[config.mk]
export PLATFORM = asap7
export DESIGN_NAME = vm_transaction_ctrl
export DESIGN_NICKNAME = d
export VERILOG_FILES = /design/src/rtl/vm_pkg.sv /design/src/rtl/vm_coin_accumulator.sv /design/src/rtl/vm_transaction_ctrl.sv
export SDC_FILE = /design/constraint.sdc
export NUM_CORES = 1
export LEC_CHECK = 0
export ABC_AREA = 0
export BUFFER_PORTS_ARGS = -buffer_cell BUFx2_ASAP7_75t_R
export CAP_MARGIN = 20
export CORE_UTILIZATION = 32
export CORNER = BC
export DETAILED_ROUTE_END_ITERATION = 10
export MAX_ROUTING_LAYER = M5
export PLACE_DENSITY_LB_ADDON = 0.15
export SLEW_MARGIN = 20
export SYNTH_ARGS = -nofsm -noshare
export SYNTH_HDL_FRONTEND = slang
export SYNTH_SLANG_ARGS = --single-unit
[constraint.sdc]
# times in ps, capacitances in fF
create_clock -name clk -period 1200 [get_ports clk]
set_input_delay 60 -clock clk [delete_from_list [all_inputs] [get_ports clk]]
set_output_delay 60 -clock clk [all_outputs]
set_load 1 [all_outputs]
[src/rtl/vm_pkg.sv]
// Shared encodings, money width and coin values for the vending-machine
// transaction controller.
package vm_pkg;

   localparam int              MONEY_W   = 12;
   localparam logic [MONEY_W-1:0] MONEY_MAX = 12'd4095;

   localparam logic [7:0] NICKEL_C  = 8'd5;
   localparam logic [7:0] DIME_C    = 8'd10;
   localparam logic [7:0] QUARTER_C = 8'd25;
   localparam logic [7:0] HALF_C    = 8'd50;
   localparam logic [7:0] DOLLAR_C  = 8'd100;

   typedef enum logic [2:0] {
      S_IDLE     = 3'd0,
      S_PAY      = 3'd1,
      S_DISPENSE = 3'd2,
      S_CHANGE   = 3'd3,
      S_REFUND   = 3'd4
   } vm_state_e;

   typedef struct packed {
      logic nickel;
      logic dime;
      logic quarter;
      logic half_dollar;
      logic dollar;
   } coins_t;

   // Credit never wraps: a full machine keeps reporting the ceiling value.
   function automatic logic [MONEY_W-1:0] sat_add(input logic [MONEY_W-1:0] a,
                                                  input logic [7:0]         b);
      logic [MONEY_W:0] sum;
      sum = {1'b0, a} + (MONEY_W+1)'(b);
      return (sum > {1'b0, MONEY_MAX}) ? MONEY_MAX : sum[MONEY_W-1:0];
   endfunction

endpackage

[src/rtl/vm_coin_accumulator.sv]
// Adds every coin asserted this cycle to the running credit, with saturation.
module vm_coin_accumulator
   import vm_pkg::*;
(
   input  logic [MONEY_W-1:0] total_in,
   input  coins_t             coins,
   output logic [MONEY_W-1:0] total_out,
   output logic               any_coin
);

   logic [7:0] coin_sum;

   // Worst case all five coins together is 190, so eight bits never overflow.
   always_comb begin
      coin_sum = (coins.nickel      ? NICKEL_C  : 8'd0)
               + (coins.dime        ? DIME_C    : 8'd0)
               + (coins.quarter     ? QUARTER_C : 8'd0)
               + (coins.half_dollar ? HALF_C    : 8'd0)
               + (coins.dollar      ? DOLLAR_C  : 8'd0);
   end

   assign any_coin  = |coins;
   assign total_out = sat_add(total_in, coin_sum);

endmodule

[src/rtl/vm_transaction_ctrl.sv]
// Vending-machine transaction FSM: selection, payment with inactivity timeout,
// dispense, and change/refund handshakes.
module vm_transaction_ctrl
   import vm_pkg::*;
#(
   parameter int TIMEOUT_CYCLES = 1000
) (
   input  logic               clk,
   input  logic               reset,
   input  logic               item_selection_valid,
   input  logic [MONEY_W-1:0] item_price,
   input  logic               nickel,
   input  logic               dime,
   input  logic               quarter,
   input  logic               half_dollar,
   input  logic               dollar,
   input  logic               cancel,
   input  logic               dispense_done,
   input  logic               change_done,
   output logic               selection_en,
   output logic               payment_en,
   output logic               dispense_start,
   output logic               change_start,
   output logic [MONEY_W-1:0] change_amount,
   output logic [MONEY_W-1:0] total_money,
   output logic               coin_reject,
   output logic [2:0]         state
);

   localparam int               CNT_W    = $clog2(TIMEOUT_CYCLES);
   localparam logic [CNT_W-1:0] CNT_LAST = CNT_W'(TIMEOUT_CYCLES - 1);

   vm_state_e          state_q, state_d;
   logic [MONEY_W-1:0] price_q, price_d;
   logic [MONEY_W-1:0] total_q, total_d;
   logic [MONEY_W-1:0] change_amount_q, change_amount_d;
   logic [CNT_W-1:0]   cnt_q, cnt_d;
   logic               dispense_start_q, dispense_start_d;
   logic               change_start_q, change_start_d;
   logic               coin_reject_q, coin_reject_d;
   logic [MONEY_W-1:0] acc_total;
   logic               any_coin;
   logic               go_refund;

   vm_coin_accumulator u_acc (
      .total_in  (total_q),
      .coins     ('{nickel: nickel, dime: dime, quarter: quarter,
                    half_dollar: half_dollar, dollar: dollar}),
      .total_out (acc_total),
      .any_coin  (any_coin)
   );

   always_comb begin
      // NOTE: every variable gets a default first so no path can infer a latch.
      state_d          = state_q;
      price_d          = price_q;
      total_d          = total_q;
      change_amount_d  = change_amount_q;
      cnt_d            = '0;
      dispense_start_d = 1'b0;
      change_start_d   = 1'b0;
      coin_reject_d    = any_coin && (state_q != S_PAY);
      go_refund        = 1'b0;

      case (state_q)
         S_IDLE: begin
            if (item_selection_valid && (item_price != '0)) begin
               price_d = item_price;
               state_d = S_PAY;
            end
         end
         S_PAY: begin
            // Exit decisions use registered credit; this cycle's coins still count.
            total_d = acc_total;
            cnt_d   = any_coin ? '0 : cnt_q + CNT_W'(1);
            if (cancel) begin
               go_refund = 1'b1;
            end else if (total_q >= price_q) begin
               state_d          = S_DISPENSE;
               dispense_start_d = 1'b1;
            end else if (cnt_q == CNT_LAST) begin
               go_refund = 1'b1;
            end
            if (go_refund) begin
               state_d         = S_REFUND;
               change_amount_d = acc_total;
               change_start_d  = (acc_total != '0);
            end
         end
         S_DISPENSE: begin
            if (dispense_done) begin
               change_amount_d = total_q - price_q;
               if (total_q == price_q) begin
                  state_d = S_IDLE;
                  total_d = '0;
                  price_d = '0;
               end else begin
                  state_d        = S_CHANGE;
                  change_start_d = 1'b1;
               end
            end
         end
         S_CHANGE, S_REFUND: begin
            // An empty refund has nothing to hand back, so it skips the handshake.
            if (change_done || ((state_q == S_REFUND) && (change_amount_q == '0))) begin
               state_d = S_IDLE;
               total_d = '0;
               price_d = '0;
            end
         end
         default: state_d = S_IDLE;
      endcase
   end

   always_ff @(posedge clk or negedge reset) begin
      if (!reset) begin
         state_q          <= S_IDLE;
         price_q          <= '0;
         total_q          <= '0;
         change_amount_q  <= '0;
         cnt_q            <= '0;
         dispense_start_q <= 1'b0;
         change_start_q   <= 1'b0;
         coin_reject_q    <= 1'b0;
      end else begin
         // NOTE: non-blocking assignments so every flop samples pre-edge values.
         state_q          <= state_d;
         price_q          <= price_d;
         total_q          <= total_d;
         change_amount_q  <= change_amount_d;
         cnt_q            <= cnt_d;
         dispense_start_q <= dispense_start_d;
         change_start_q   <= change_start_d;
         coin_reject_q    <= coin_reject_d;
      end
   end

   assign selection_en   = (state_q == S_IDLE);
   assign payment_en     = (state_q == S_PAY);
   assign dispense_start = dispense_start_q;
   assign change_start   = change_start_q;
   assign change_amount  = change_amount_q;
   assign total_money    = total_q;
   assign coin_reject    = coin_reject_q;
   assign state          = state_q;

endmodule
==> flow_summary_export.csv, run 1 <==
group,metric,value,unit
run_status,status,"completed",
final_layout,regArea,19.71,um^2
clocking,clk_pin_slew,25,ps
logic_synthesis,synth_area,64.20,um^2
setup_path,crit_path_end_kind,"register",
die,num_rows,52,
setup_path,critPathArrivalTime,503,ps
die,pin_count,55,
timing,worst_pin_slew,210.7,ps
logic_synthesis,synthCells,479,
place,hpwl,1142,um
logic_synthesis,avgSynthCellArea,0.1340,um^2
setup_path,crit_slowest_cell,"FAx1",
setup_path,cp_slowest_stage_delay,54,ps
logic_synthesis,seq_area_frac_synth,0.3071,
place,numPortBuffers,54,
clocking,clock_path_buffers,2,
setup_path,path_common_cell,"FAx1",
clocking,cts.sinks,52,
timing,fin_setup_tns,0,ps
logic_synthesis,yosys_warnings,1,
detailed_routing,antenna_left,0,
detailed_routing,drt-vias-per-instance,6.995,
setup_path,cp_cell_sequence,"BUFx2 -> AND2x2 -> FAx1 -> FAx1 -> FAx1 -> FAx1 -> OA211x2 -> OR4x1 -> AO221x1 -> AND3x4 -> NAND2x2 -> AND2x2 -> AOI211x1 -> AO21x1",
die,die_h,16.16,um
setup_path,worstPathRequired,1243,ps
setup_path,critPathKind,"in2reg",
power_and_ir_drop,static-leakage-power,0.03726,uW
timing,hold_ws,23.43,ps
setup_path,startpoint_type,"input pin",
global_routing,overflow,0,
global_routing,grt_pass1_wl,2277,um
clocking,ctsHoldBuffers,0,
timing,setup_violations,0,
timing,fmax,2.174,GHz
global_routing,grt_pass1_vias,4246,
final_layout,n_fill_cell,1033,
power_and_ir_drop,power_density,7617,nW/um^2
clocking,tritoncts,"done",
detailed_routing,drc,0,
place,gp_congestion,0.5784,
final_layout,postLayoutCoreUtil,0.3621,
clocking,root_buffer,"BUFx4",
final_layout,layout-drive-gt1-share,0.3470,
timing,min_period,460.1,ps
final_layout,area_growth_syn_to_layout,11.61,%
final_layout,multi_input_area,39.23,um^2
die,dieArea,261.2,um^2
die,die_x,16.16,um
detailed_routing,wl_per_cell,2.203,um
detailed_routing,drt-pass1-iter-count,3,
clocking,cts_resized,0,
clocking,cts_setup_buffers,0,
setup_path,path_max_fanout,19,
die,start_util,0.3244,
detailed_routing,vias,4659,
final_layout,final_common_cell,"BUFx2",
logic_synthesis,ys_seq_elements,52,
timing,finalHoldViolations,0,
detailed_routing,drt-total-wl,1467,um
final_layout,nets,591,
timing,period_share,0.3834,
global_routing,grt_max_degree,53,
detailed_routing,first_iter_violations,96,
final_layout,num_antenna_cells,0,
timing,slew_headroom,0.3414,
clocking,clk_latency,48,ps
timing,drv_slew,0,
clocking,htreeDepth,2,
die,coreArea,197.9,um^2
worst_hold_path,hold_path_class,"in2reg",
power_and_ir_drop,ir_worst_vdd,1.401,mV
final_layout,final_cell_mix,"BUFx2, DFFASRHQNx1, TIEHIx1",
timing,fin_skew,4.331,ps
timing,rsz0062_at_grt,"false",
global_routing,groute.usage.overall,0.08800,
clocking,numCtsBuffers,5,
job,cap_violations,0,
logic_synthesis,yosysUniqueCellTypes,42,
registers in the layout, indices dropped and copies added (netlist names):
name,flops
total_money,12
change_start,1
dispense_start,1
change_amount,12
cnt_q,10
coin_reject,1
price_q,12
state,3
cell usage after synthesis, drive strengths merged:
master / count / area, um^2
AND3: 24 / 2.216
AOI221: 2 / 0.4082
AOI22: 4 / 0.5832
OA21: 17 / 1.735
AND4: 6 / 0.6124
DFFASRHQN: 52 / 19.71
AOI211: 3 / 0.5249
AO31: 5 / 1.166
OR5: 5 / 0.5832
AO32: 2 / 0.2333
XOR2: 7 / 1.123
AND5: 7 / 0.8165
OR2: 11 / 0.9623
AO21: 27 / 2.406
BUF: 30 / 2.770
OA211: 9 / 1.050
AO222: 1 / 0.1750
XNOR2: 28 / 4.505
NAND2: 25 / 2.245
NOR2: 18 / 1.575
TIEHI: 1 / 0.04374
OAI22: 5 / 0.7290
INV: 52 / 2.435
AO221: 5 / 0.7290
FA: 7 / 1.429
OR3: 19 / 1.662
MAJ: 13 / 1.706
AO22: 4 / 0.5249
OR4: 6 / 0.6124
OAI21: 18 / 2.100
AOI21: 36 / 4.199
AND2: 30 / 2.624
report_power, final:
| group | internal (uW) | leakage (uW) | switching [uW] | total, uW |
|---|---|---|---|---|
| registers | 94.8 | 0.00578 | 39.6 | 134 |
| clock network | 12.3 | 0.000621 | 25.9 | 38.2 |
| logic | 185 | 0.0309 | 188 | 373 |
| total | 292 | 0.0373 | 254 | 546 |
layout make-up:
cell class | count | share of cell area
Timing Repair Buffer | 54 | 0.05495
Clock buffer | 5 | 0.007123
Tap cell | 104 | 0.04233
Inverter | 52 | 0.03398
Multi-Input combinational cell | 344 | 0.5476
Tie cell | 52 | 0.03175
Clock inverter | 3 | 0.007123
Sequential cell | 52 | 0.2751
worst max-delay path, delay by kind of cell:
family	cells	cell delay, ps
adders and majority gates	4	172
and+or+nand+nor	5	127
AOI/OAI and AO/OA	4	105
buffers and inverters	1	30
metrics by stage:
step	worst slack [ps]	power [uW]	area (um^2)	instances
global placement	706.5	509.8	70.63	658
global route	726.4	569.3	71.65	666
CTS	745.9	548.7	71.65	666
detailed placement	697.4	511.2	70.63	658
finish	739.9	545.7	71.65	666
floorplan	736.9	463.7	66.43	530
logic make-up after synthesis:
family | share of synthesized area
xor gates and xnor gates | 0.08767
and+or+nand+nor | 0.2167
adders and majority gates | 0.04883
other | 0.0006814
DFF | 0.3071
buffers and inverters | 0.08108
AOI/OAI and AO/OA | 0.2580
routing by layer:
layer	GRT usage	wire length (um)	up-vias
M1	-	-	1756
M2	0.1775	678	2669
M3	0.1247	667	203
M4	0.01270	83	31
M5	0.01582	36	0
M6	-	0	0
M7	-	0	-
final timing paths:
| path | from | end | cells after the start | slack (ps) |
|---|---|---|---|---|
| min reg2reg | change_amount[9]$_DFFE_PN0P_ | change_amount[9]$_DFFE_PN0P_ | 1 | 41 |
| min in group asynchronous | reset | state[0]$_DFFE_PN0P_ | 1 | 44 |
| max | quarter | change_amount[6]$_DFFE_PN0P_ | 14 | 740 |
| max in group asynchronous | reset | total_money[2]$_DFFE_PN0P_ | 1 | 1120 |
| min | item_price[7] | price_q[7]$_DFFE_PN0P_ | 3 | 23 |
| max reg2reg | total_money[0]$_DFFE_PN0P_ | change_amount[6]$_DFFE_PN0P_ | 12 | 794 |
(Power assumes the default switching activity.)
==> inputs of run 2 (changes only) <==
Clock period 1200 ps to 410 ps, I/O delays scaled along.
==> flow_summary_export.csv, run 2 (synthesis results as in run 1) <==
group,metric,value,unit
timing,worst_pin_slew,185.3,ps
place,dp_slack,9.556,ps
timing,finalHoldViolations,1,
timing,rsz0062_at_grt,"false",
setup_path,critPathArrivalTime,413,ps
global_routing,grt_max_degree,53,
run_status,violations,"negative hold slack",
detailed_routing,drt-pass1-iter-count,3,
power_and_ir_drop,static-leakage-power,0.03969,uW
job,cap_violations,0,
place,numPortBuffers,54,
setup_path,worstReg2RegEnd,"change_amount[5]$_DFFE_PN0P_",
die,coreArea,197.9,um^2
final_layout,num_antenna_cells,0,
setup_path,cp_slowest_stage_delay,61,ps
worst_hold_path,hold_path_class,"in2async",
final_layout,area_growth_syn_to_layout,16.51,%
detailed_routing,wl_per_cell,2.086,um
timing,period_share,0.9290,
final_layout,postLayoutCoreUtil,0.3780,
timing,finalWorstSetupSlack,29.12,ps
clocking,numCtsBuffers,5,
place,gp_congestion,0.5970,
setup_path,worstReg2RegStart,"total_money[0]$_DFFE_PN0P_",
clocking,cts.sinks,52,
setup_path,startpoint_type,"register",
final_layout,layout-drive-gt1-share,0.3934,
die,dieArea,261.2,um^2
power_and_ir_drop,ir_worst_vdd,4.251,mV
detailed_routing,drt-vias-per-instance,6.719,
die,die_h,16.16,um
setup_path,cp_cell_sequence,"OR2x2 -> FAx1 -> FAx1 -> FAx1 -> BUFx3 -> AND3x1 -> OA21x2 -> OR4x1 -> AO221x1 -> AND3x4 -> NAND2x2 -> AND2x2 -> AO21x1 -> AOI21x1",
final_layout,nets,634,
clocking,clk_pin_slew,25,ps
clocking,cts_resized,0,
final_layout,final_cell_mix,"BUFx2, DFFASRHQNx1, TIEHIx1",
setup_path,path_max_fanout,11,
global_routing,overflow,0,
timing,drv_slew,0,
setup_path,critPathKind,"reg2reg",
clocking,htreeDepth,2,
timing,slew_headroom,0.4211,
setup_path,path_common_cell,"FAx1",
detailed_routing,antenna_left,0,
place,placed_area,71.94,um^2
timing,fin_setup_tns,0,ps
detailed_routing,first_iter_violations,161,
timing,hold_ws,-0.2456,ps
clocking,clock_path_buffers,2,
die,start_util,0.3244,
setup_path,rrSetupSlack,29,ps
clocking,ctsHoldBuffers,28,
die,num_rows,52,
clocking,cts_setup_buffers,0,
final_layout,final_cell_area,74.80,um^2
setup_path,crit_slowest_cell,"DFFASRHQNx1",
timing,setup_violations,0,
setup_path,crit_path_end_kind,"register",
detailed_routing,drt-total-wl,1479,um
final_layout,final_common_cell,"BUFx2",
global_routing,grt_pass1_wl,2364,um
detailed_routing,drc,0,
power_and_ir_drop,power_density,21460,nW/um^2
timing,min_period,380.9,ps
timing,fmax,2.625,GHz
global_routing,grt_pass1_vias,4525,
die,die_x,16.16,um
run_status,status,"complete, but fails checks",
global_routing,groute.usage.overall,0.09044,
place,hpwl,1148,um
timing,fin_skew,4.416,ps
die,pin_count,55,
clocking,clk_latency,47,ps
clocking,tritoncts,"done",
setup_path,worstPathRequired,442,ps
setup_path,ff2ff_path_depth,14,
clocking,root_buffer,"BUFx4",
detailed_routing,vias,4764,
[run 2: final cells by class]
class                   instances  area (um^2)
flip-flops and latches         52        19.71
inverters                      52        2.435
tie cells                      52        2.274
clock inverters                 3       0.3062
well taps                     104        3.033
repair buffers                 97        7.290
multi-input cells             344        39.23
fillers                      1001        123.1
clock buffers                   5       0.5103
[run 2: worst max-delay path: cells and delay by family (launching register included)]
family / cells / cell delay (ps)
buffers and inverters: 1 / 24
and+or+nand+nor: 6 / 125
DFF: 1 / 61
AOI/OAI and AO/OA: 4 / 68
adders and majority gates: 3 / 84
[run 2: metal layers]
| metal | routed length (um) | part of all wire | vias up | global-route usage |
|---|---|---|---|---|
| M1 | - | - | 1842 | - |
| M7 | 0 | 0 | - | - |
| M3 | 709 | 0.48 | 173 | 0.1357 |
| M2 | 651 | 0.44 | 2707 | 0.1733 |
| M6 | 0 | 0 | 0 | - |
| M4 | 73 | 0.049 | 42 | 0.01494 |
| M5 | 43 | 0.029 | 0 | 0.01458 |
[run 2: worst max-delay path by stage]
stage,from,endpoint,slack (ps)
floorplan,quarter,change_amount[2]$_DFFE_PN0P_,2
global placement,quarter,change_amount[5]$_DFFE_PN0P_,13
detailed placement,quarter,change_amount[5]$_DFFE_PN0P_,10
CTS,total_money[0]$_DFFE_PN0P_,change_amount[5]$_DFFE_PN0P_,31
global route,total_money[0]$_DFFE_PN0P_,change_amount[6]$_DFFE_PN0P_,18
finish,total_money[0]$_DFFE_PN0P_,change_amount[5]$_DFFE_PN0P_,29
[run 2: metrics by stage]
step	std cells	total power, uW
CTS	709	1615
detailed placement	673	1503
floorplan	530	1358
global placement	673	1499
finish	709	1605
global route	709	1678
[run 2: power breakdown]
part           leakage, uW  internal [uW]  switching, uW  total (uW)
registers          0.00578            278            115         393
clock network     0.000625           35.9           72.5         108
logic               0.0333            544            560        1100
==> inputs of run 3 (changes only) <==
Settings changed: SYNTH_HIERARCHICAL set to 1, SYNTH_MINIMUM_KEEP_SIZE set to 0.
==> flow_summary_export.csv, run 3 <==
group,metric,value,unit
run_status,status,"completed",
timing,fin_setup_tns,0,ps
final_layout,layout-drive-gt1-share,0.4322,
die,num_rows,51,
die,start_util,0.3297,
place,placed_area,73.95,um^2
timing,worst_pin_slew,200.6,ps
job,cap_violations,0,
timing,drv_slew,0,
global_routing,grt_pass1_wl,2344,um
timing,hold_ws,4.292,ps
setup_path,cp_top_family,"adder cells",
detailed_routing,antenna_left,0,
die,dieArea,259.6,um^2
clocking,clk_pin_slew,22,ps
final_layout,area_growth_syn_to_layout,20.29,%
final_layout,nets,661,
logic_synthesis,synthCells,481,
clocking,clock_path_buffers,2,
global_routing,groute.usage.overall,0.08952,
timing,fmax,2.524,GHz
timing,slew_headroom,0.3731,
place,numPortBuffers,54,
final_layout,postLayoutCoreUtil,0.3966,
timing,period_share,0.9662,
clocking,root_buffer,"BUFx4",
timing,fin_skew,3.085,ps
detailed_routing,first_iter_violations,115,
clocking,htreeDepth,2,
clocking,tritoncts,"done",
logic_synthesis,ys_seq_elements,52,
die,pin_count,55,
clocking,numCtsBuffers,5,
logic_synthesis,synth_common_cells,"DFFASRHQNx1, INVx1, AO21x1",
timing,setup_violations,0,
setup_path,path_max_fanout,3,
place,gp_congestion,0.5946,
setup_path,crit_path_end_kind,"register",
final_layout,n_fill_cell,1006,
logic_synthesis,synthArstFlopShare,1.000,
setup_path,path_buf_inv,3,
setup_path,critPathArrivalTime,438,ps
logic_synthesis,synth_area,63.74,um^2
logic_synthesis,synth_top_cell_area_share,0.3092,
worst_hold_path,hold_path_class,"in2reg",
clocking,clk_latency,45,ps
timing,finalHoldViolations,0,
timing,rsz0062_at_grt,"false",
detailed_routing,vias,4879,
setup_path,crit_slowest_cell,"DFFASRHQNx1",
clocking,cts.sinks,52,
logic_synthesis,synth_flop_cell,"DFFASRHQNx1",
detailed_routing,wl_per_cell,1.989,um
logic_synthesis,yosys_warnings,33,
power_and_ir_drop,ir_worst_vdd,5.545,mV
global_routing,grt_pass1_vias,4582,
power_and_ir_drop,static-leakage-power,0.04354,uW
final_layout,final_cell_area,76.68,um^2
place,hpwl,1152,um
final_layout,final_common_cell,"BUFx2",
setup_path,cp_slowest_stage_delay,45,ps
global_routing,grt_max_degree,53,
detailed_routing,drt-vias-per-instance,6.629,
timing,min_period,396.1,ps
detailed_routing,drt-total-wl,1464,um
setup_path,cp_cell_sequence,"INVx1 -> NAND2x1 -> FAx1 -> INVx1 -> FAx1 -> FAx1 -> INVx1 -> MAJx2 -> MAJx2 -> OA222x2 -> AND2x2 -> OA33x2 -> OR4x1 -> OR5x1 -> OR5x1 -> AO33x2",
logic_synthesis,synth_area_leaders,"DFFASRHQNx1, AO21x1, XNOR2x2",
logic_synthesis,yosysMostFrequentCell,"DFFASRHQNx1",
setup_path,startpoint_type,"register",
logic_synthesis,yosysUniqueCellTypes,45,
die,die_h,16.11,um
logic_synthesis,synth_top_cell_by_area,"DFFASRHQNx1",
setup_path,critPathKind,"reg2reg",
logic_synthesis,avgSynthCellArea,0.1325,um^2
die,coreArea,193.3,um^2
global_routing,overflow,0,
clocking,cts_resized,0,
final_layout,num_antenna_cells,0,
detailed_routing,drc,0,
setup_path,rrSetupSlack,14,ps
setup_path,worstPathRequired,452,ps
logic_synthesis,seq_area_frac_synth,0.3092,
final_layout,final_cell_mix,"BUFx2, DFFASRHQNx1, TIEHIx1",
die,die_x,16.11,um
power_and_ir_drop,power_density,20560,nW/um^2
detailed_routing,drt-pass1-iter-count,4,
## run 3: area by class of cell
class	instances	area, um^2	area share
Sequential cell	52	19.71	0.2571
Timing Repair Buffer	117	9.127	0.1190
Tie cell	52	2.274	0.02966
Clock buffer	8	0.8311	0.01084
Inverter	56	2.552	0.03328
Multi-Input combinational cell	349	39.21	0.5113
Tap cell	102	2.974	0.03879
## run 3: worst min-delay path, delay by kind of cell
| family | cells | cell delay [ps] |
|---|---|---|
| AND/OR/NAND/NOR | 1 | 10 |
| AO/OA/AOI/OAI | 1 | 19 |
| buffers and inverters | 1 | 12 |
## run 3: kinds of logic after synthesis
logic type,synth area share
AND/OR/NAND/NOR,0.2370
AO/OA/AOI/OAI,0.2365
buffers and inverters,0.07685
flip-flops,0.3092
XOR/XNOR,0.1032
adder cells (fa/ha/maj),0.03660
other,0.0006862
## run 3: report_power, final
part | switching, uW | internal, uW
sequential | 82.3 | 265
clock | 62.3 | 46.7
combinational | 542 | 579
total | 687 | 890
## run 3: final timing paths
path	depth (start not counted)	from	endpoint
worst max-delay path	16	total_money[0]$_DFFE_PN0P_	change_start$_DFF_PN0_
worst min-delay path	3	change_done	state[2]$_DFFE_PN0P_
worst max register to register	16	total_money[0]$_DFFE_PN0P_	change_start$_DFF_PN0_
worst min register to register	1	change_amount[5]$_DFFE_PN0P_	change_amount[5]$_DFFE_PN0P_
max in group asynchronous	1	reset	price_q[10]$_DFFE_PN0P_
min in group asynchronous	1	reset	coin_reject$_DFF_PN0_
## run 3: repair_timing
| action | 4_1_cts | 5_1_grt |
|---|---|---|
| setup buffers | 0 | 1 |
| setup endpoints to repair | 0 | 1 |
| hold endpoints to repair | 14 | 0 |
| hold buffers | 26 | 0 |
## run 3: per-layer routing
metal / GRT usage / vias up / wire length, um
M6: - / 0 / 0
M4: 0.01050 / 39 / 75
M2: 0.1642 / 2736 / 620
M5: 0.02054 / 0 / 50
M1: - / 1917 / -
M7: - / - / 0
M3: 0.1391 / 187 / 717
## run 3: per-stage QoR
stage,worst slack (ps),std cells,total power [uW]
global route,0.9563,736,1646
global placement,-14.16,702,1471
finish,13.87,736,1577
detailed placement,-19.20,702,1475
floorplan,-9.073,532,1286
CTS,5.013,736,1587
